This run uses the IHP SG13G2 PDK with a modified .lib file. The gates' delay, capacitance and power values were changed, so the results differ from those of the original IHP SG13G2. The other PDK files (.lef, .gds, wire RC) are unchanged.

File: src/rtl/shift_seq_pkg.sv
// shift_seq_pkg: shared types and constants for the shift sequencer slice.
//   op_t    : command opcodes carried on cmd_op
//   state_t : sequencer FSM states
//   S_*     : mode-select codes driven on s toward the universal shift register
package shift_seq_pkg;

  typedef enum logic [1:0] {
    OP_LOAD = 2'b00,
    OP_SHR  = 2'b01,
    OP_SHL  = 2'b10,
    OP_ROTR = 2'b11
  } op_t;

  typedef enum logic [1:0] {
    IDLE  = 2'b00,
    LOAD  = 2'b01,
    SHIFT = 2'b10,
    DONE  = 2'b11
  } state_t;

  localparam logic [1:0] S_HOLD = 2'b00;
  localparam logic [1:0] S_SHR  = 2'b01;
  localparam logic [1:0] S_SHL  = 2'b10;
  localparam logic [1:0] S_LOAD = 2'b11;

endpackage

File: src/rtl/shift_step_counter.sv
// shift_step_counter: loadable down counter for the number of remaining
// shift steps.
//   clk      in  clock
//   clr      in  asynchronous active-low reset
//   load     in  load load_val into the counter (wins over dec)
//   load_val in  CNT_W step count
//   dec      in  decrement by one (saturates at zero)
//   count    out current remaining steps
//   last     out high when count == 1, i.e. this is the final step
module shift_step_counter #(
  parameter int CNT_W = 3
) (
  input  logic             clk,
  input  logic             clr,
  input  logic             load,
  input  logic [CNT_W-1:0] load_val,
  input  logic             dec,
  output logic [CNT_W-1:0] count,
  output logic             last
);

  localparam logic [CNT_W-1:0] ONE = CNT_W'(1);

  always_ff @(posedge clk or negedge clr) begin
    if (!clr) begin
      count <= '0;
    end else if (load) begin
      count <= load_val;
    end else if (dec && (count != '0)) begin
      count <= count - ONE;
    end
  end

  assign last = (count == ONE);

endmodule

File: src/rtl/shift_sequencer.sv
// shift_sequencer: turns one accepted command (LOAD / SHR / SHL / ROTR by N)
// into the per-cycle s/i/sr/sl drive of a universal shift register whose
// output is fed back on q.
//   clk        in  clock
//   clr        in  asynchronous active-low reset
//   cmd_valid  in  command present
//   cmd_ready  out command can be accepted (state == IDLE)
//   cmd_op     in  opcode (op_t)
//   cmd_data   in  LOAD word
//   cmd_fill   in  serial fill bit for SHR/SHL
//   cmd_count  in  number of shift steps
//   q          in  current register contents
//   s          out register mode select
//   i          out register parallel-load data
//   sr, sl     out register serial inputs
//   busy       out high whenever not IDLE
//   done       out one-cycle completion pulse
//   state_dbg  out current FSM state, for observation only
//
// Handshake: a command transfers on the rising edge where cmd_valid and
// cmd_ready are both high; op/data/fill/count are captured at that edge.
// While cmd_ready is low cmd_valid is ignored and nothing is queued, so the
// master must hold the command until it is taken.
module shift_sequencer
  import shift_seq_pkg::*;
#(
  parameter int WIDTH = 4,
  parameter int CNT_W = 3
) (
  input  logic             clk,
  input  logic             clr,
  input  logic             cmd_valid,
  output logic             cmd_ready,
  input  logic [1:0]       cmd_op,
  input  logic [WIDTH-1:0] cmd_data,
  input  logic             cmd_fill,
  input  logic [CNT_W-1:0] cmd_count,
  input  logic [WIDTH-1:0] q,
  output logic [1:0]       s,
  output logic [WIDTH-1:0] i,
  output logic             sr,
  output logic             sl,
  output logic             busy,
  output logic             done,
  output logic [1:0]       state_dbg
);

  state_t           state;
  op_t              op_in;
  logic             accept;
  logic             cnt_load;
  logic             cnt_last;
  logic [CNT_W-1:0] cnt_value;
  logic             rot_r;
  logic             sr_r;

  assign op_in    = op_t'(cmd_op);
  assign accept   = cmd_valid && (state == IDLE);
  assign cnt_load = accept && (op_in != OP_LOAD) && (cmd_count != '0);

  shift_step_counter #(.CNT_W(CNT_W)) u_step_counter (
    .clk      (clk),
    .clr      (clr),
    .load     (cnt_load),
    .load_val (cmd_count),
    .dec      (state == SHIFT),
    .count    (cnt_value),
    .last     (cnt_last)
  );

  // Outputs are registered alongside the state transition, so each one is
  // already valid for the whole cycle spent in the new state.
  always_ff @(posedge clk or negedge clr) begin
    if (!clr) begin
      state <= IDLE;
      s     <= S_HOLD;
      i     <= '0;
      sr_r  <= 1'b0;
      sl    <= 1'b0;
      rot_r <= 1'b0;
      done  <= 1'b0;
    end else begin
      case (state)
        IDLE: begin
          if (cmd_valid) begin
            if (op_in == OP_LOAD) begin
              state <= LOAD;
              s     <= S_LOAD;
              i     <= cmd_data;
            end else if (cmd_count == '0) begin
              // Nothing to move: report completion straight away.
              state <= DONE;
              done  <= 1'b1;
            end else begin
              state <= SHIFT;
              s     <= (op_in == OP_SHL) ? S_SHL : S_SHR;
              sr_r  <= (op_in == OP_SHR) ? cmd_fill : 1'b0;
              sl    <= (op_in == OP_SHL) ? cmd_fill : 1'b0;
              rot_r <= (op_in == OP_ROTR);
            end
          end
        end
        LOAD: begin
          state <= DONE;
          s     <= S_HOLD;
          i     <= '0;
          done  <= 1'b1;
        end
        SHIFT: begin
          if (cnt_last) begin
            state <= DONE;
            s     <= S_HOLD;
            sr_r  <= 1'b0;
            sl    <= 1'b0;
            rot_r <= 1'b0;
            done  <= 1'b1;
          end
        end
        DONE: begin
          state <= IDLE;
          done  <= 1'b0;
        end
        default: begin
          state <= IDLE;
          s     <= S_HOLD;
          i     <= '0;
          sr_r  <= 1'b0;
          sl    <= 1'b0;
          rot_r <= 1'b0;
          done  <= 1'b0;
        end
      endcase
    end
  end

  // Rotate feeds the register's LSB back into its MSB; this is the only
  // output path that depends combinationally on q.
  assign sr        = rot_r ? q[0] : sr_r;
  assign cmd_ready = (state == IDLE);
  assign busy      = (state != IDLE);
  assign state_dbg = state;

endmodule
File: config.mk
export PLATFORM = ihp-sg13g2
export DESIGN_NAME = shift_sequencer
export DESIGN_NICKNAME = d
export VERILOG_FILES = /design/src/rtl/shift_seq_pkg.sv /design/src/rtl/shift_step_counter.sv /design/src/rtl/shift_sequencer.sv
export SDC_FILE = /design/constraint.sdc
export NUM_CORES = 1
export LEC_CHECK = 0
export BUFFER_PORTS_ARGS = -buffer_cell sg13g2_buf_4
export CELL_PAD_IN_SITES_DETAIL_PLACEMENT = 1
export CELL_PAD_IN_SITES_GLOBAL_PLACEMENT = 1
export CORE_AREA = 17 17 80 83
export CTS_CLUSTER_SIZE = 5
export DETAILED_ROUTE_END_ITERATION = 10
export DIE_AREA = 0 0 97 100
export LIB_FILES = /design/modified/sg13g2_stdcell_typ_1p20V_25C.lib
export PLACE_DENSITY_LB_ADDON = 0.1
export SYNTH_ARGS = -nofsm -noshare
export SYNTH_HDL_FRONTEND = slang
export SYNTH_SLANG_ARGS = --single-unit
File: constraint.sdc
create_clock -name clk -period 1.6 [get_ports clk]
set_input_delay 0.08 -clock clk [delete_from_list [all_inputs] [get_ports clk]]
set_output_delay 0.08 -clock clk [all_outputs]
set_load 0.05 [all_outputs]
File: ihp-sg13g2_excerpts/config.mk
# Excerpt of ihp-sg13g2/config.mk
# A value set with ?= is a default, which the design's own settings replace.
export DONT_USE_CELLS += \
sg13g2_lgcp_1 \
sg13g2_sighold \
sg13g2_slgcp_1 \
sg13g2_dfrbp_2
export IO_PLACER_V ?= Metal2
export IO_PLACER_H ?= Metal3
export CORE_MARGIN ?= 17.5
export PLACE_DENSITY ?= 0.65
export MIN_ROUTING_LAYER    ?= Metal2
export MAX_ROUTING_LAYER    ?= Metal5
File: ihp-sg13g2_excerpts/tech.lef
# Excerpt of ihp-sg13g2/lef/sg13g2_tech.lef
LAYER Metal2
  TYPE ROUTING ;
  DIRECTION VERTICAL ;
  PITCH 0.48 ;
  WIDTH 0.20 ;
END Metal2
LAYER Metal3
  TYPE ROUTING ;
  DIRECTION HORIZONTAL ;
  PITCH 0.42 ;
  WIDTH 0.20 ;
END Metal3
LAYER Metal4
  TYPE ROUTING ;
  DIRECTION VERTICAL ;
  PITCH 0.48 ;
  WIDTH 0.20 ;
END Metal4
LAYER Metal5
  TYPE ROUTING ;
  DIRECTION HORIZONTAL ;
  PITCH 0.42 ;
  WIDTH 0.20 ;
END Metal5
# Excerpt of ihp-sg13g2/lef/sg13g2_stdcell.lef
SITE CoreSite
  CLASS CORE ;
  SIZE 0.48 BY 3.78 ;
END CoreSite
File: ihp-sg13g2_excerpts/setRC.tcl
# Excerpt of ihp-sg13g2/setRC.tcl
# kohm/um and pF/um, for estimates until the routed wires are extracted.
set_layer_rc -layer Metal2 -resistance 2.53519E-03 -capacitance 1.69121E-04
set_layer_rc -layer Metal3 -resistance 1.54329E-03 -capacitance 1.82832E-04
set_layer_rc -layer Metal4 -resistance 6.31424E-04 -capacitance 1.66454E-04
set_layer_rc -layer Metal5 -resistance 6.84051E-04 -capacitance 8.57431E-05
set_wire_rc -signal -resistance 2.07259E-03 -capacitance 1.73072E-04
set_wire_rc -clock -resistance 2.48603E-03 -capacitance 1.44812E-04
File: ihp-sg13g2_excerpts/modified/cells.lib
/* modified .lib (not the original values) */
/* Excerpt of the modified library that the flow read. Cells: for some kinds of gate, the type with
   the most instances after synthesis (run 1). It also covers part of the worst setup path after
   synthesis (run 1). Some of that path's arcs have their delay table, with only the index points
   near the path's slews and loads. Of an arc's conditions, only those that set its delay on the
   path are kept. Further tables are examples, with their first few index points only. Other cells,
   attributes and tables are omitted. */
/* /design/modified/sg13g2_stdcell_typ_1p20V_25C.lib (modified) */
library (sg13g2_stdcell_typ_1p20V_25C) {
  delay_model : table_lookup;
  capacitive_load_unit (1,pf);
  leakage_power_unit : "1pW";
  time_unit : "1ns";
  voltage_unit : "1V";
  nom_voltage : 1.2;
  power_lut_template (POWER_7x7ds1) {
    variable_1 : input_transition_time;
    variable_2 : total_output_net_capacitance;
  }
  lu_table_template (TIMING_DELAY_7x7ds1) {
    variable_1 : input_net_transition;
    variable_2 : total_output_net_capacitance;
  }
  power_lut_template (passive_POWER_7x1ds1) {
    variable_1 : input_transition_time;
  }
  cell (sg13g2_a22oi_1) {
    area : 10.8486;
    cell_leakage_power : 90.2623;
    pin (Y) {
      direction : "output";
      function : "!((A1*A2)+(B1*B2))";
      timing () {
        related_pin : "A1";
        timing_sense : negative_unate;
        timing_type : combinational;
        cell_rise (TIMING_DELAY_7x7ds1) {
          index_1 ("0.0186, 0.0966");
          index_2 ("0.001, 0.0234, 0.039");
          values ( \
            "0.0546161, 0.187406, 0.278498", \
            "0.0828483, 0.221045, 0.312514" \
          );
        }
      }
    }
    pin (A1) {
      direction : "input";
      capacitance : 0.00366226;
    }
    pin (A2) {
      direction : "input";
      capacitance : 0.00365291;
    }
    pin (B1) {
      direction : "input";
      capacitance : 0.00358469;
    }
    pin (B2) {
      direction : "input";
      capacitance : 0.00355816;
    }
  }
  cell (sg13g2_and2_1) {
    area : 9.072;
    cell_leakage_power : 101.831;
    pin (X) {
      direction : "output";
      function : "(A*B)";
      timing () {
        related_pin : "A";
        timing_sense : positive_unate;
        timing_type : combinational;
        cell_rise (TIMING_DELAY_7x7ds1) {
          index_1 ("0.0186, 0.0966");
          index_2 ("0.001, 0.0234");
          values ( \
            "0.0391155, 0.0796984", \
            "0.0581074, 0.0992645" \
          );
        }
      }
    }
    pin (A) {
      direction : "input";
      capacitance : 0.00200862;
    }
    pin (B) {
      direction : "input";
      capacitance : 0.00200353;
    }
  }
  cell (sg13g2_buf_16) {
    area : 45.36;
    cell_leakage_power : 1149.87;
    pin (X) {
      direction : "output";
      function : "A";
      internal_power () {
        related_pin : "A";
        rise_power (POWER_7x7ds1) {
          index_1 ("0.0186, 0.0966, 0.174");
          index_2 ("0.001, 0.3744, 0.624");
          values ( \
            "0.0564006, 0.0627645, 0.0631887", \
            "0.0555137, 0.0599308, 0.0613967", \
            "0.0564171, 0.0589628, 0.0594016" \
          );
        }
      }
    }
    pin (A) {
      direction : "input";
      capacitance : 0.0158564;
    }
  }
  cell (sg13g2_buf_2) {
    area : 9.072;
    pin (X) {
      direction : "output";
      function : "A";
      timing () {
        related_pin : "A";
        timing_sense : positive_unate;
        timing_type : combinational;
        cell_fall (TIMING_DELAY_7x7ds1) {
          index_1 ("0.0186, 0.0966");
          index_2 ("0.001, 0.0468, 0.078, 0.1296");
          values ( \
            "0.0622687, 0.125019, 0.16086, 0.219489", \
            "0.0992753, 0.163352, 0.199279, 0.257872" \
          );
        }
      }
    }
    pin (A) {
      direction : "input";
      capacitance : 0.00243591;
    }
  }
  cell (sg13g2_dfrbpq_1) {
    area : 48.9888;
    cell_leakage_power : 459.464;
    pin (Q) {
      direction : "output";
      function : "IQ";
      timing () {
        related_pin : "CLK";
        timing_sense : non_unate;
        timing_type : rising_edge;
        cell_fall (TIMING_DELAY_7x7ds1) {
          index_1 ("0.0186, 0.0966, 0.174");
          index_2 ("0.039, 0.0648, 0.108, 0.18");
          values ( \
            "0.202297, 0.249713, 0.329056, 0.461026", \
            "0.23373, 0.281122, 0.36034, 0.492692", \
            "0.25466, 0.302036, 0.381251, 0.513188" \
          );
        }
      }
    }
    pin (CLK) {
      direction : "input";
      capacitance : 0.00299125;
      internal_power () {
        rise_power (passive_POWER_7x1ds1) {
          index_1 ("0.0186, 0.0966, 0.174");
          values ( \
            "0.0086165, 0.00831519, 0.00833578" \
          );
        }
      }
    }
    pin (D) {
      direction : "input";
      capacitance : 0.00153319;
    }
    pin (RESET_B) {
      direction : "input";
      capacitance : 0.00549359;
    }
    ff (IQ,IQN) {
      clear : "RESET_B'";
      clocked_on : "CLK";
      next_state : "D";
    }
  }
  cell (sg13g2_inv_1) {
    area : 5.4432;
    cell_leakage_power : 52.2927;
    pin (Y) {
      direction : "output";
      function : "!(A)";
    }
    pin (A) {
      direction : "input";
      capacitance : 0.00295347;
    }
  }
  cell (sg13g2_inv_2) {
    area : 7.2576;
    pin (Y) {
      direction : "output";
      function : "!(A)";
      timing () {
        related_pin : "A";
        timing_sense : negative_unate;
        timing_type : combinational;
        cell_rise (TIMING_DELAY_7x7ds1) {
          index_1 ("0.0966, 0.174, 0.3294");
          index_2 ("0.0468, 0.078, 0.1296");
          values ( \
            "0.115312, 0.156244, 0.221531", \
            "0.145696, 0.19154, 0.259555", \
            "0.192999, 0.250756, 0.3299" \
          );
        }
      }
    }
    pin (A) {
      direction : "input";
      capacitance : 0.00584513;
    }
  }
  cell (sg13g2_mux2_1) {
    area : 18.144;
    cell_leakage_power : 137.95;
    pin (X) {
      direction : "output";
      function : "(!S*A0)+(S*A1)";
      timing () {
        related_pin : "A0";
        timing_sense : positive_unate;
        timing_type : combinational;
        cell_rise (TIMING_DELAY_7x7ds1) {
          index_1 ("0.0186, 0.0966");
          index_2 ("0.001, 0.0234");
          values ( \
            "0.0598771, 0.1134", \
            "0.0867929, 0.140568" \
          );
        }
      }
    }
    pin (A0) {
      direction : "input";
      capacitance : 0.00230786;
    }
    pin (A1) {
      direction : "input";
      capacitance : 0.00239423;
    }
    pin (S) {
      direction : "input";
      capacitance : 0.00419176;
    }
  }
  cell (sg13g2_nand2_1) {
    area : 7.2576;
    cell_leakage_power : 43.0602;
    pin (Y) {
      direction : "output";
      function : "!(A*B)";
    }
    pin (A) {
      direction : "input";
      capacitance : 0.00334768;
    }
    pin (B) {
      direction : "input";
      capacitance : 0.00345462;
    }
  }
  cell (sg13g2_nand3_1) {
    area : 9.072;
    pin (Y) {
      direction : "output";
      function : "!(A*B*C)";
      timing () {
        related_pin : "B";
        timing_sense : negative_unate;
        timing_type : combinational;
        cell_rise (TIMING_DELAY_7x7ds1) {
          index_1 ("0.0186, 0.0966, 0.174, 0.3294");
          index_2 ("0.001, 0.0234, 0.039");
          values ( \
            "0.0248112, 0.0782001, 0.114594", \
            "0.0479195, 0.114595, 0.151973", \
            "0.0605895, 0.14398, 0.185275", \
            "0.0771989, 0.190114, 0.241461" \
          );
        }
      }
    }
    pin (A) {
      direction : "input";
      capacitance : 0.00334053;
    }
    pin (B) {
      direction : "input";
      capacitance : 0.00349101;
    }
    pin (C) {
      direction : "input";
      capacitance : 0.00345584;
    }
  }
  cell (sg13g2_nor3_1) {
    area : 9.072;
    cell_leakage_power : 75.1164;
    pin (Y) {
      direction : "output";
      function : "!(A+B+C)";
      timing () {
        related_pin : "A";
        timing_sense : negative_unate;
        timing_type : combinational;
        cell_rise (TIMING_DELAY_7x7ds1) {
          index_1 ("0.0186, 0.0966");
          index_2 ("0.001, 0.0234");
          values ( \
            "0.0675546, 0.24253", \
            "0.0900592, 0.266626" \
          );
        }
      }
    }
    pin (A) {
      direction : "input";
      capacitance : 0.00310131;
    }
    pin (B) {
      direction : "input";
      capacitance : 0.00311293;
    }
    pin (C) {
      direction : "input";
      capacitance : 0.00298572;
    }
  }
  cell (sg13g2_o21ai_1) {
    area : 9.072;
    cell_leakage_power : 59.5208;
    pin (Y) {
      direction : "output";
      function : "!((A1+A2)*B1)";
      timing () {
        related_pin : "B1";
        timing_sense : negative_unate;
        timing_type : combinational;
        when : "(!A1 * A2)";
        cell_fall (TIMING_DELAY_7x7ds1) {
          index_1 ("0.0186, 0.0966");
          index_2 ("0.001, 0.0234");
          values ( \
            "0.0183195, 0.0752526", \
            "0.0307912, 0.098943" \
          );
        }
      }
      internal_power () {
        related_pin : "B1";
        rise_power (POWER_7x7ds1) {
          index_1 ("0.0186, 0.0966, 0.174");
          index_2 ("0.001, 0.0234, 0.039");
          values ( \
            "0.00146722, 0.00191215, 0.00190555", \
            "0.00133435, 0.00170767, 0.00174143", \
            "0.00146281, 0.00158234, 0.00170048" \
          );
        }
      }
    }
    pin (A1) {
      direction : "input";
      capacitance : 0.00333783;
    }
    pin (A2) {
      direction : "input";
      capacitance : 0.00330719;
    }
    pin (B1) {
      direction : "input";
      capacitance : 0.00317753;
    }
  }
  cell (sg13g2_or2_1) {
    area : 9.072;
    cell_leakage_power : 89.6181;
    pin (X) {
      direction : "output";
      function : "(A+B)";
      timing () {
        related_pin : "A";
        timing_sense : positive_unate;
        timing_type : combinational;
        cell_fall (TIMING_DELAY_7x7ds1) {
          index_1 ("0.0966, 0.174, 0.3294, 0.6408");
          index_2 ("0.001, 0.0234");
          values ( \
            "0.131855, 0.202563", \
            "0.154003, 0.226528", \
            "0.186122, 0.262337", \
            "0.230372, 0.31429" \
          );
        }
      }
    }
    pin (A) {
      direction : "input";
      capacitance : 0.00251812;
    }
    pin (B) {
      direction : "input";
      capacitance : 0.00234306;
    }
  }
}
The following results are with the modified .lib, not the original.
Word-level counts from Yosys, hierarchy flattened

Cells that the tools add are included.

Word-level logic and storage cells: 80
Output and inout port bits: 13
Input port bits: 17
Register bits: 15

Equality and inequality tests: 14
Reductions and logical operators: 20
Mux-type cells: 37
$add $sub $neg: 1

Operator list:

| operator            | number |
|---|---|
| $mux 1              | 18 |
| $mux 2              | 8 |
| $reduce_bool 2->1   | 5 |
| $reduce_bool 3->1   | 3 |
| $eq 2x2->1 const B  | 4 |
| $mux 4              | 2 |
| $ne 2x2->1 const B  | 4 |
| $pmux 2 s4          | 1 |
| $pmux 4 s2          | 1 |
| $reduce_and 4->1    | 2 |
| $mux 3              | 2 |
| $pmux 1 s2          | 3 |
| $pmux 2 s3          | 1 |
| $reduce_and 5->1    | 1 |
| $eq 2x1->1 const B  | 2 |
| $logic_and 1x1->1   | 4 |
| $logic_not 2->1     | 2 |
| $ne 2x1->1 const B  | 2 |
| $pmux 1 s4          | 1 |
| $eq 3x1->1 const B  | 1 |
| $logic_not 3->1     | 1 |
| $ne 3x3->1 const B  | 1 |
| $reduce_and 3->1    | 1 |
| $sub 3x1->3 const B | 1 |
| $reduce_and 2->1    | 1 |

Longest topological paths before layout

Gate-level depths: netlist (run 1).

Depth in word-level cells: 6
Depth in mapped cells: 6
Depth with buffers taken out: 5

Modules after synthesis

A second synthesis (run 1) with hierarchy kept.

Cell total of the unflattened synthesis: 87
Area total of the unflattened synthesis: 1,529.3 µm²

Modules (own cells, without submodules):

| module             | sequential area each (µm²) | cells an instance | area each (µm²) | times used |
|---|---|---|---|---|
| shift_sequencer    | 587.9                      | 70                | 1,233.6         | 1 |
| shift_step_counter | 147.0                      | 17                | 295.7           | 1 |

Worst setup path before layout (run 1)

No wires, ideal clock.

Path type: register -> register
From: register state[1], in the netlist state_dbg[1]
To: register rot_r
Cell stages (with the launch flop): 7
Path buffers: 1
Library setup time: 101 ps
Arrival time: 966 ps
Path slack: 533 ps
Period minus slack after synthesis: 1,067 ps
Required time: 1,499 ps
Cell sequence: dfrbpq_1 -> or2_1 -> buf_2 -> inv_2 -> nand4_1 -> nand3_1 -> o21ai_1

Longest elaborated chain between the ends: 3
Elaborated cells between the ends (all ways): 9
Classes of those cells: eq/ne: 5; mux: 1; reduce/logical: 3

RTL lines:

| what                                                             | RTL line              | source |
|---|---|---|
| from (decl)                                                      | shift_sequencer.sv:48 | `state_t state;` |
| from (signal assigned)                                           | shift_sequencer.sv:75 | `state <= IDLE;` |
| from (signal assigned)                                           | shift_sequencer.sv:87 | `state <= LOAD;` |
| from (signal assigned)                                           | shift_sequencer.sv:92 | `state <= DONE;` |
| $logic_not 2->1 *                                                | -                     |  |
| named net cmd_ready                                              | shift_sequencer.sv:33 | `output logic cmd_ready,` |
| $ne 2x2->1 (no line) / $reduce_bool 2->1 (equally long branches) | -                     |  |
| $reduce_and 5->1 (no line)                                       | -                     |  |
| to (signal assigned)                                             | shift_sequencer.sv:99 | `rot_r <= (op_in == OP_ROTR);` |
| to (decl)                                                        | shift_sequencer.sv:54 | `logic rot_r;` |

Mark *: on every way through the listed nets, which the timed path passes. The rest lies on a longest branch.
A chain may end at the register's enable or synchronous reset.

Final worst setup path (run 1)

From: register state[0], in the netlist state_dbg[0]
To: output cmd_ready

Longest elaborated chain between the ends: 1

RTL lines:

| what            | RTL line               | source |
|---|---|---|
| $logic_not 2->1 | shift_sequencer.sv:139 | `assign cmd_ready = (state == IDLE);` |
| to (decl)       | shift_sequencer.sv:33  |  |

Every way passes these cells.

Use of the excerpt's cells after synthesis (run 1)

Cells by type:

| library cell                  | number | area of all instances (µm²) |
|---|---|---|
| dfrbpq_1                      | 15     | 734.8 |
| o21ai_1                       | 13     | 117.9 |
| nand2_1                       | 10     | 72.6 |
| nor3_1                        | 7      | 63.5 |
| a22oi_1                       | 5      | 54.2 |
| nand3_1                       | 5      | 45.4 |
| inv_1                         | 3      | 16.3 |
| buf_16                        | 2      | 90.7 |
| and2_1                        | 2      | 18.1 |
| or2_1                         | 2      | 18.1 |
| mux2_1                        | 1      | 18.1 |
| buf_2                         | 1      | 9.1 |
| inv_2                         | 1      | 7.3 |
| types not in the excerpt (10) | 24     | 250.4 |
| all cells                     | 91     | 1,516.6 |

Slew, load and delay along the worst setup path after synthesis (run 1)

No wires, ideal clock.

Path type: register -> register
Launch clock arrival: 0.0000 ns

Arcs:

| library cell | arc      | transitions  | input transition (ns) | load capacitance (pF) | cell delay (ns) | output arrival (ns) |
|---|---|---|---|---|---|---|
| dfrbpq_1     | CLK -> Q | rise -> fall | 0.0000                | 0.0681                | 0.2483          | 0.2483 |
| or2_1        | A -> X   | fall -> fall | 0.1759                | 0.0024                | 0.1589          | 0.4072 |
| buf_2        | A -> X   | fall -> fall | 0.0333                | 0.0773                | 0.1672          | 0.5745 |
| inv_2        | A -> Y   | fall -> rise | 0.1295                | 0.0644                | 0.1524          | 0.7269 |
| nand4_1      | B -> Y   | rise -> fall | 0.1355                | 0.0101                | 0.1543          | 0.8812 |
| nand3_1      | B -> Y   | fall -> rise | 0.1303                | 0.0033                | 0.0609          | 0.9421 |
| o21ai_1      | B1 -> Y  | rise -> fall | 0.0454                | 0.0015                | 0.0241          | 0.9662 |

Arrival time: 0.9662 ns
Required time: 1.4991 ns
Path slack: 0.5329 ns

The following results are with the modified .lib, not the original.
==> impl_metrics.csv, run 1 <==
group,metric,value,unit
sta,setup_viol,0,
yosys,synth_area_leaders,"dfrbpq_1 (48%), o21ai_1 (7.8%), buf_16 (6.0%)",
run_status,outcome,"complete, no violations",
floorplan,initial_core_util,40.2,%
global_route,metal4_usage,0,%
cts,tritoncts,"built",
finish,drive_above_1_share,27.6,%
global_route,track_usage,5.36,%
worst_setup_path,rr_startpoint,"state_dbg[0]",
global_route,grt_start_max_net_pins,9,
placement,dpl.hpwl,2.73,mm
global_route,grt_util_metal3,8.51,%
routing,dr_wl_metal4,25,um
yosys,yosysMostFrequentCell,"dfrbpq_1",
finish,final_area,0.00187,sq mm
cts,clock_latency,0.18,ns
worst_setup_path,critPathLaunchType,"flop",
sta,fin_crit_sh,59.4,%
min_path,worstHoldStart,"cmd_count[2]",
cts,cts_made_buffers,5,
routing,first_pass_iters,4,
sta,fmax,1050,MHz
worst_setup_path,worst-path-max-fanout,8,
pwr,irDropWorstVdd,0.00693,V
routing,via_per_inst,6.16,
floorplan,io_pins,30,
sta,max_slew.worst_pin.slew,0.309,ns
worst_setup_path,cp.arrival,0.87,ns
routing,route.detailed.wl_per_inst,27.4,um
global_route,metal2_usage,13.7,%
sta,slew_violations,0,
finish,final_util,49.5,%
sta,fin_setup_tns,0,ns
cts,clk_pin_slew,0.05,ns
worst_setup_path,critPathKind,"flop to output port",
cts,root_buffer,"buf_2",
yosys,synth_common_cells,"dfrbpq_1 (15), o21ai_1 (13), nand2_1 (10), nor3_1 (7), nor2_1 (6)",
yosys,ys_types,23,
floorplan,num_rows,16,
worst_setup_path,startpoint,"state_dbg[0]",
cts,cts_resized,0,
routing,wl,3.38,mm
floorplan,taps,0,
floorplan,core_area,0.00377,sq mm
yosys,synth-seq-cells,15,
finish,fin_nets,141,
routing,drtIter0Drc,61,
sta,hold_slack,0.0311,ns
floorplan,dieHeight,100,um
min_path,hp-class,"input port to flop",
global_route,grt_pass1_wl,5.35,mm
yosys,synth_top_area_share,48.5,%
floorplan,fp.dieArea,0.00970,sq mm
routing,wl_metal2,1.82,mm
yosys,netlist_instances,91,
yosys,yosys.area.top_type,"dfrbpq_1",
pwr,p_per_area,683,mW/mm^2
placement,io_buffers,26,
floorplan,die_x,97,um
routing,vias,758,
global_route,grt_overflow,0,
yosys,syn_nets,108,
sta,fin_skew,0.00599,ns
run,maxCapViolCount,0,
sta,relSlewSlack,87.7,%
yosys,yosysSeqAreaShare,48.5,%
placement,place_congestion,0.490,
cts,cts_buffer_depth,2,
placement,placed_area,0.00182,sq mm
global_route,grt_pass1_vias,832,
cts,cts_sinks,15,
yosys,syn-cell-area,0.00152,sq mm
global_route,top_usage_layer,"Metal2",
cts,postCtsHoldBufs,0,
global_route,antenna_found_initial,0,
sta,finalHoldViolations,0,
sta,rsz0062_at_grt,"false",
worst_setup_path,worstPathRequired,1.52,ns
routing,wl_metal3,1.53,mm
worst_setup_path,crit_path_end_kind,"output port",
finish,num_antenna_cells,0,
yosys,ys.warnings.count,1,
pwr,power.leakage,0.0719,uW
finish,area.growth.synth_to_final,23.1,%
cts,cts.htree.levels,2,
cts,postCtsSetupRepairBufs,0,
routing,ant_nets,0,
sta,drv_fanout,0,
yosys,synthFlopType,"dfrbpq_1",
sta,fin_crit,0.950,ns
yosys,avgSynthCellArea,16.7,sq um
routing,drc,0,
-- through the flow --
stage / std cells / power, uW / worst slack (ns)
floorplan: 91 / 1000 / 0.533
global placement: 117 / 1130 / 0.704
detailed placement: 117 / 1150 / 0.684
CTS: 123 / 1290 / 0.634
global route: 123 / 1350 / 0.572
finish: 123 / 1270 / 0.650
-- final cells by class --
| cell class | instances | area [sq um] |
|---|---|---|
| clock buffer | 5 | 45.4 |
| fill | 260 | 1910 |
| clock inverter | 1 | 5.44 |
| inverter | 4 | 23.6 |
| timing repair buffer | 29 | 399 |
| multi-input combinational | 69 | 659 |
| sequential | 15 | 735 |
-- layout by cell type (no fill, tap or decap) --
cell	n
dfrbpq_1	15
buf_1	3
mux2_1	1
a21o_1	3
nor4_2	1
or3_1	1
nor2b_2	1
a221oi_1	1
buf_2	5
buf_4	26
a22oi_1	5
nor3_1	7
nand4_1	2
o21ai_1	13
nor4_1	2
nand2b_1	5
inv_2	1
a21oi_1	2
nand3_1	5
and2_1	2
nor2_1	6
inv_1	4
nand2_1	10
or2_1	2
-- registers in the layout, summed over array words and instances, names as in the netlist --
| signal | flops |
|---|---|
| rot_r | 1 |
| sl | 1 |
| s | 2 |
| state_dbg | 2 |
| i | 4 |
| done | 1 |
| sr_r | 1 |
| u_step_counter.count | 3 |
-- path summary, 6_finish.rpt --
| check | depth (start not counted) | end | slack [ns] |
|---|---|---|---|
| max | 3 | cmd_ready | 0.65 |
| min | 3 | u_step_counter.count[2] | 0.03 |
| max reg2reg | 4 | sl | 0.68 |
| min reg2reg | 2 | sr_r | 0.23 |
| max in group asynchronous | 2 | i[2] | 1.20 |
| min in group asynchronous | 1 | sl | 0.09 |
-- worst max-delay path, cell delays in order (launching register included) --
cell and delay (ns):
dfrbpq_1 0.20, or2_1 0.25, inv_2 0.10, buf_4 0.15
-- kinds of logic (layout without fill, tap and decap cells) --
family | Yosys count | count (layout) | synth area share, %
simple gates | 44 | 44 | 26.2
compound gates | 24 | 24 | 16.0
flops | 15 | 15 | 48.5
buf+inv | 7 | 39 | 8.13
mux | 1 | 1 | 1.20
-- layer usage --
metal	vias to the layer above	share of wire [%]
Metal1	401	-
Metal2	349	54
Metal3	8	45
Metal4	0	0.74
Metal5	-	0
-- power breakdown --
part           internal [uW]  switching (uW)  total (uW)
logic                    186             375         561
registers                514            64.6         579
clock network           49.0            85.2         134
(Power assumes the default switching activity.)
==> run 2, diff against run 1 <==
CORE_AREA = 17 17 84 87   (was 17 17 80 83)
DIE_AREA = 0 0 101 104   (was 0 0 97 100)
clock period = 0.8 ns   (was 1.6 ns; I/O delays follow)
The following results are with the modified .lib, not the original.
==> run 2 against run 1 <==
Compared with the run above:
- the run now ends with negative setup slack unresolved
- first-iteration DRC count stayed put
- sequential share of layout area decreased by 7.4 points
- worst hold slack worse by 0.022 ns
- clock skew up 0.0088 ns
- cell area up 24%
- combinational power rose to 2.7 times the previous value
- clock-buffer cell count rose by 2
- critical path depth increased by 2
- die area grew 8.3%
- global-route usage shrank 0.086 points
- critical path type unchanged
- largest cell class is now non-clock buffers
- highest routed layer unchanged
==> impl_metrics.csv, run 2 (synthesis gave the netlist of run 1 again) <==
group,metric,value,unit
global_route,grt_pass1_wl,6.00,mm
routing,dr_wl_metal4,38,um
finish,reg.largest.list,"i: 4 flops, u_step_counter.count: 3 flops",
cts,clk_pin_slew,0.07,ns
pwr,p_per_area,1280,mW/mm^2
finish,seqCellArea,738,sq um
worst_setup_path,rr_startpoint,"state_dbg[0]",
finish,largest_register_ff_count,4,
worst_setup_path,worst-path-max-fanout,5,
floorplan,initial_core_util,33.4,%
pwr,power.leakage,0.0863,uW
worst_setup_path,cp.depth,5,
sta,fin_crit,0.825,ns
sta,finalHoldViolations,0,
cts,cts_made_buffers,5,
worst_setup_path,path_common_cell,"buf_16",
worst_setup_path,slowest_delay,0.16,ns
cts,cts_sinks,15,
placement,placedCellCount,134,
sta,fin_setup_tns,-0.0599,ns
sta,fin_skew,0.0148,ns
worst_setup_path,critPathLaunchType,"flop",
sta,fmax,1210,MHz
worst_setup_path,crit_path_end_kind,"output port",
worst_setup_path,endpoint,"cmd_ready",
routing,vias,872,
floorplan,fp.dieArea,0.0105,sq mm
min_path,worstHoldStart,"cmd_valid",
finish,final_area,0.00231,sq mm
routing,ant_nets,0,
global_route,grt_pass1_vias,936,
finish,area.growth.synth_to_final,52.5,%
placement,dpl.hpwl,2.84,mm
routing,wl,3.79,mm
finish,fin_nets,170,
floorplan,core_area,0.00454,sq mm
pwr,irDropWorstVdd,0.0182,V
finish,multi_input_area,688,sq um
finish,stdcell_count,154,
worst_setup_path,cp.arrival,0.79,ns
finish,top_register,"i",
routing,wl_metal3,1.44,mm
cts,clock_latency,0.21,ns
floorplan,io_pins,30,
worst_setup_path,cp_cell_sequence,"or2_1, buf_8, inv_8, buf_16, buf_16",
placement,io_buffers,26,
routing,wl_metal2,2.32,mm
worst_setup_path,worstPathRequired,0.76,ns
sta,setup_viol,3,
floorplan,die_x,101,um
routing,drc,0,
global_route,grt_start_max_net_pins,9,
worst_setup_path,critPathKind,"flop to output port",
finish,fill_cells,324,
run_status,outcome,"complete, but fails checks",
routing,drtIter0Drc,61,
sta,relSlewSlack,92.2,%
worst_setup_path,r2r_setup_slack,-0.02,ns
run_status,violations,"negative setup slack",
floorplan,num_rows,18,
finish,layout_common_cells,"buf_4 (24), buf_1 (18), o21ai_1 (13), dfrbpq_1 (13), buf_2 (12)",
worst_setup_path,startpoint,"state_dbg[0]",
sta,worst_slack,-0.0254,ns
sta,max_slew.worst_pin.slew,0.196,ns
floorplan,dieHeight,104,um
run,maxCapViolCount,0,
cts,tritoncts,"built",
finish,final_common_cell,"buf_4",
finish,drive_above_1_share,32.5,%
global_route,grt_overflow,0,
floorplan,taps,0,
finish,final_util,51.0,%
placement,dp_slack,-0.0282,ns
cts,root_buffer,"buf_2",
cts,cts_buffer_depth,2,
worst_setup_path,cp_top_family,"buffers and inverters",
sta,drv_fanout,0,
finish,num_antenna_cells,0,
placement,placed_area,0.00196,sq mm
min_path,hp-class,"input port to flop",
routing,first_pass_iters,4,
global_route,antenna_found_initial,0,
worst_setup_path,slowest_stage,"dfrbpq_2",
worst_setup_path,crit_buf_inv,4,
routing,via_per_inst,5.66,
global_route,track_usage,5.27,%
sta,slew_violations,0,
routing,route.detailed.wl_per_inst,24.6,um
routing,routed.top_layer,"Metal4",
worst_setup_path,reg2regPathDepth,6,
placement,place_congestion,0.455,
sta,fin_crit_sh,103,%
sta,rsz0062_at_grt,"true",
worst_setup_path,r2r_end,"done",
cts,cts.htree.levels,2,
## run 2: through the flow
step	hold slack, ns	total power (uW)
finish	0.00865	2970
global placement	0.181	2370
global route	-0.00709	3160
detailed placement	0.184	2400
floorplan	0.109	2040
CTS	0.00381	2900
## run 2: worst min-delay path by stage
| stage | end | slack (ns) | cells after the start |
|---|---|---|---|
| 3_5_place_dp | u_step_counter.count[2] | 0.18 | 3 |
| 6_report | rot_r | 0.009 | 3 |
| 2_1_floorplan | u_step_counter.count[0] | 0.11 | 2 |
| 5_1_grt | rot_r | -0.007 | 3 |
| 3_3_place_gp | u_step_counter.count[0] | 0.18 | 3 |
| 4_1_cts | rot_r | 0.004 | 3 |
## run 2: tightest hold or removal path: cells and delay by family
kind / cells / cell delay [ns]
AOI/OAI and AO/OA: 1 / 0.03
and+or+nand+nor: 1 / 0.05
buffers and inverters: 1 / 0.08
## run 2: layout make-up
cell class / count / share of cell area [%]
clock inverter: 1 / 0.235
timing repair buffer: 58 / 34.0
multi-input combinational: 69 / 29.7
inverter: 4 / 1.49
clock buffer: 7 / 2.59
sequential: 15 / 31.9
## run 2: metal layers
| metal | global-route usage, % | vias to the layer above |
|---|---|---|
| Metal2 | 15.5 | 398 |
| Metal4 | 0 | 0 |
| Metal5 | 0 | - |
| Metal3 | 6.94 | 12 |
| Metal1 | - | 462 |
## run 2: what timing repair did
item	in CTS	in global routing
gates resized for setup	13	7
setup buffers	4	3
setup endpoints to repair	7	13
pin swaps	7	5
hold buffers	4	2
hold endpoints to repair	4	2
## run 2: where the power goes
group	switching (uW)	internal, uW
combinational	879	636
sequential	99.8	1030
clock	202	120
==> run 3, diff against run 2 <==
SYNTH_HIERARCHICAL = 1   (was default)
The following results are with the modified .lib, not the original.
==> run 3 against run 2 <==
Compared with the run above:
- the flow now finishes without violations
- power up 11%
- clock skew down 0.0086 ns
- sequential power up 16%
- synthesized area up 0.84%
- combinational power up 9%
- final cell count down 16%
- worst hold slack better by 0.020 ns
- clock-buffer cell count unchanged
- clock power down 3%
- highest routed layer unchanged
- utilization down 5.4 points
==> impl_metrics.csv, run 3 <==
group,metric,value,unit
worst_setup_path,worstPathRequired,0.90,ns
yosys,syn_nets,104,
global_route,grt_overflow,0,
yosys,synthFlopType,"dfrbpq_1",
min_path,hold_path_depth,3,
worst_setup_path,critPathKind,"flop to flop",
routing,ant_nets,0,
worst_setup_path,critPathLaunchType,"flop",
min_path,hp-class,"input port to flop",
yosys,synth_area_leaders,"dfrbpq_1 (48%), mux2_1 (8.3%), o21ai_1 (5.9%)",
finish,fin_nets,146,
cts,clk_pin_slew,0.05,ns
floorplan,taps,0,
run,maxCapViolCount,0,
yosys,syn-cell-area,0.00153,sq mm
finish,num_antenna_cells,0,
placement,dpl.hpwl,2.61,mm
placement,place_congestion,0.486,
worst_setup_path,rr_startpoint,"state_dbg[1]",
worst_setup_path,cp.arrival,0.85,ns
yosys,yosysMostFrequentCell,"dfrbpq_1",
yosys,yosysSeqAreaShare,48.1,%
cts,cts_sinks,15,
cts,cts_made_buffers,5,
pwr,p_total,3280,uW
global_route,antenna_found_initial,0,
sta,fmax,1330,MHz
sta,fin_crit,0.750,ns
floorplan,core_area,0.00454,sq mm
min_path,worstHoldStart,"cmd_data[3]",
sta,slew_violations,0,
cts,root_buffer,"buf_2",
run_status,outcome,"complete, no violations",
cts,clock_latency,0.19,ns
sta,drv_fanout,0,
placement,io_buffers,26,
global_route,grt_pass1_wl,5.33,mm
sta,relSlewSlack,92.8,%
worst_setup_path,worst-path-max-fanout,6,
floorplan,io_pins,30,
yosys,synth_top_area_share,48.1,%
cts,tritoncts,"built",
routing,vias,733,
routing,wl,3.33,mm
sta,setup_viol,0,
routing,first_pass_iters,4,
finish,layout_common_cells,"buf_4 (26), dfrbpq_1 (12), o21ai_1 (10), buf_2 (9), nand2_1 (8)",
finish,drive_above_1_share,40.0,%
cts,cts_buffer_depth,2,
worst_setup_path,r2r_end,"state_dbg[0]",
global_route,track_usage,4.91,%
worst_setup_path,reg2regPathDepth,4,
pwr,p_per_area,1590,mW/mm^2
placement,placedCellCount,118,
sta,finalHoldViolations,0,
pwr,power.leakage,0.0926,uW
routing,via_per_inst,5.64,
sta,max_slew.worst_pin.slew,0.182,ns
floorplan,die_x,101,um
placement,placed_area,0.00192,sq mm
worst_setup_path,r2r_setup_slack,0.05,ns
cts,cts.htree.levels,2,
floorplan,fp.dieArea,0.0105,sq mm
routing,drc,0,
floorplan,dieHeight,104,um
finish,stdcell_count,130,
global_route,grt_start_max_net_pins,9,
yosys,netlist_instances,87,
routing,wl_metal3,1.46,mm
min_path,hold_end,"i[3]",
yosys,ys_types,23,
routing,dr_wl_metal4,15,um
sta,fin_skew,0.00616,ns
floorplan,initial_core_util,33.7,%
sta,rsz0062_at_grt,"false",
sta,hold_slack,0.0287,ns
finish,top_register,"i",
worst_setup_path,crit_path_end_kind,"flop",
yosys,yosys.area.top_type,"dfrbpq_1",
pwr,irDropWorstVdd,0.0146,V
yosys,synth_common_cells,"dfrbpq_1 (15), o21ai_1 (10), nand2_1 (8), a22oi_1 (7), mux2_1 (7)",
routing,drtIter0Drc,19,
finish,largest_register_ff_count,4,
sta,fin_crit_sh,93.8,%
floorplan,num_rows,18,
finish,area.growth.synth_to_final,35.1,%
finish,reg.largest.list,"i: 4 flops, u_step_counter/count: 3 flops",
sta,fin_setup_tns,0,ns
yosys,ys.warnings.count,4,
finish,final_area,0.00207,sq mm
global_route,grt_pass1_vias,786,
finish,final_common_cell,"buf_4",
routing,route.detailed.wl_per_inst,25.6,um
yosys,avgSynthCellArea,17.6,sq um
routing,wl_metal2,1.86,mm
yosys,synth-seq-cells,15,
==> run 3: cell types whose count changed in the layout (fill, tap and decap cells not counted), moves of 3 or more <==
cell           delta
a21o_1            -3
nand3_1           -4
buf_1            -13
buf_2             -3
dlygate4sd3_1     -3
nor2b_1           +3
mux2_1            +6
o21ai_1           -3
==> run 3: worst max path at each step <==
stage | from | endpoint | slack (ns)
floorplan | state_dbg[0] | s[0] | -0.16
global placement | u_step_counter/count[2] | s[1] | 0.04
detailed placement | u_step_counter/count[2] | s[0] | 0.04
CTS | state_dbg[1] | state_dbg[1] | 0.01
global route | u_step_counter/count[1] | state_dbg[0] | 0.002
finish | state_dbg[1] | state_dbg[0] | 0.05
==> run 3: cell type report <==
cell class                 instances  area (sq um)
clock buffer                       7          59.9
clock inverter                     1          5.44
fill                             331          2470
inverter                           7          68.9
multi-input combinational         63           684
sequential                        15           740
timing repair buffer              37           508
==> run 3: cell families (layout without fill, tap and decap cells) <==
group / after synthesis / count (layout) / synth area share, %
AND/OR/NAND/NOR: 35 / 35 / 21.9
AO/OA/AOI/OAI: 20 / 20 / 12.7
flip-flops: 15 / 15 / 48.1
buffers and inverters: 9 / 52 / 8.07
multiplexers: 7 / 7 / 8.31
XOR/XNOR: 1 / 1 / 0.949
==> run 3: routing by layer <==
layer	global-route usage (%)	part of all wire (%)
Metal5	0	0
Metal4	0	0.45
Metal3	7.92	44
Metal2	12.4	56
==> run 3: critical path, stage by stage (launching register included) <==
cell      delay, ns
dfrbpq_2       0.19
buf_2          0.12
a22oi_1        0.15
buf_1          0.12
nor2b_1        0.08
==> run 3: metrics by stage <==
| stage | setup slack, ns | utilization, % |
|---|---|---|
| after global routing | 0.00210 | 45.5 |
| after detailed placement | 0.0381 | 42.2 |
| after floorplan | -0.157 | - |
| after CTS | 0.00972 | 44.1 |
| final | 0.0496 | 45.5 |
| after global placement | 0.0367 | 42.2 |
==> run 3: where the power goes <==
part / switching, uW / internal, uW
registers: 174 / 1140
clock network: 192 / 120
logic: 1030 / 627
total: 1390 / 1890
==> run 3: what timing repair did <==
item,CTS,global route
pin swaps,0,2
endpoints found under the setup margin,1,8
hold buffers,1,2
hold endpoints to repair,1,2
resized for setup,1,7
setup buffers,0,1
cloned,0,0
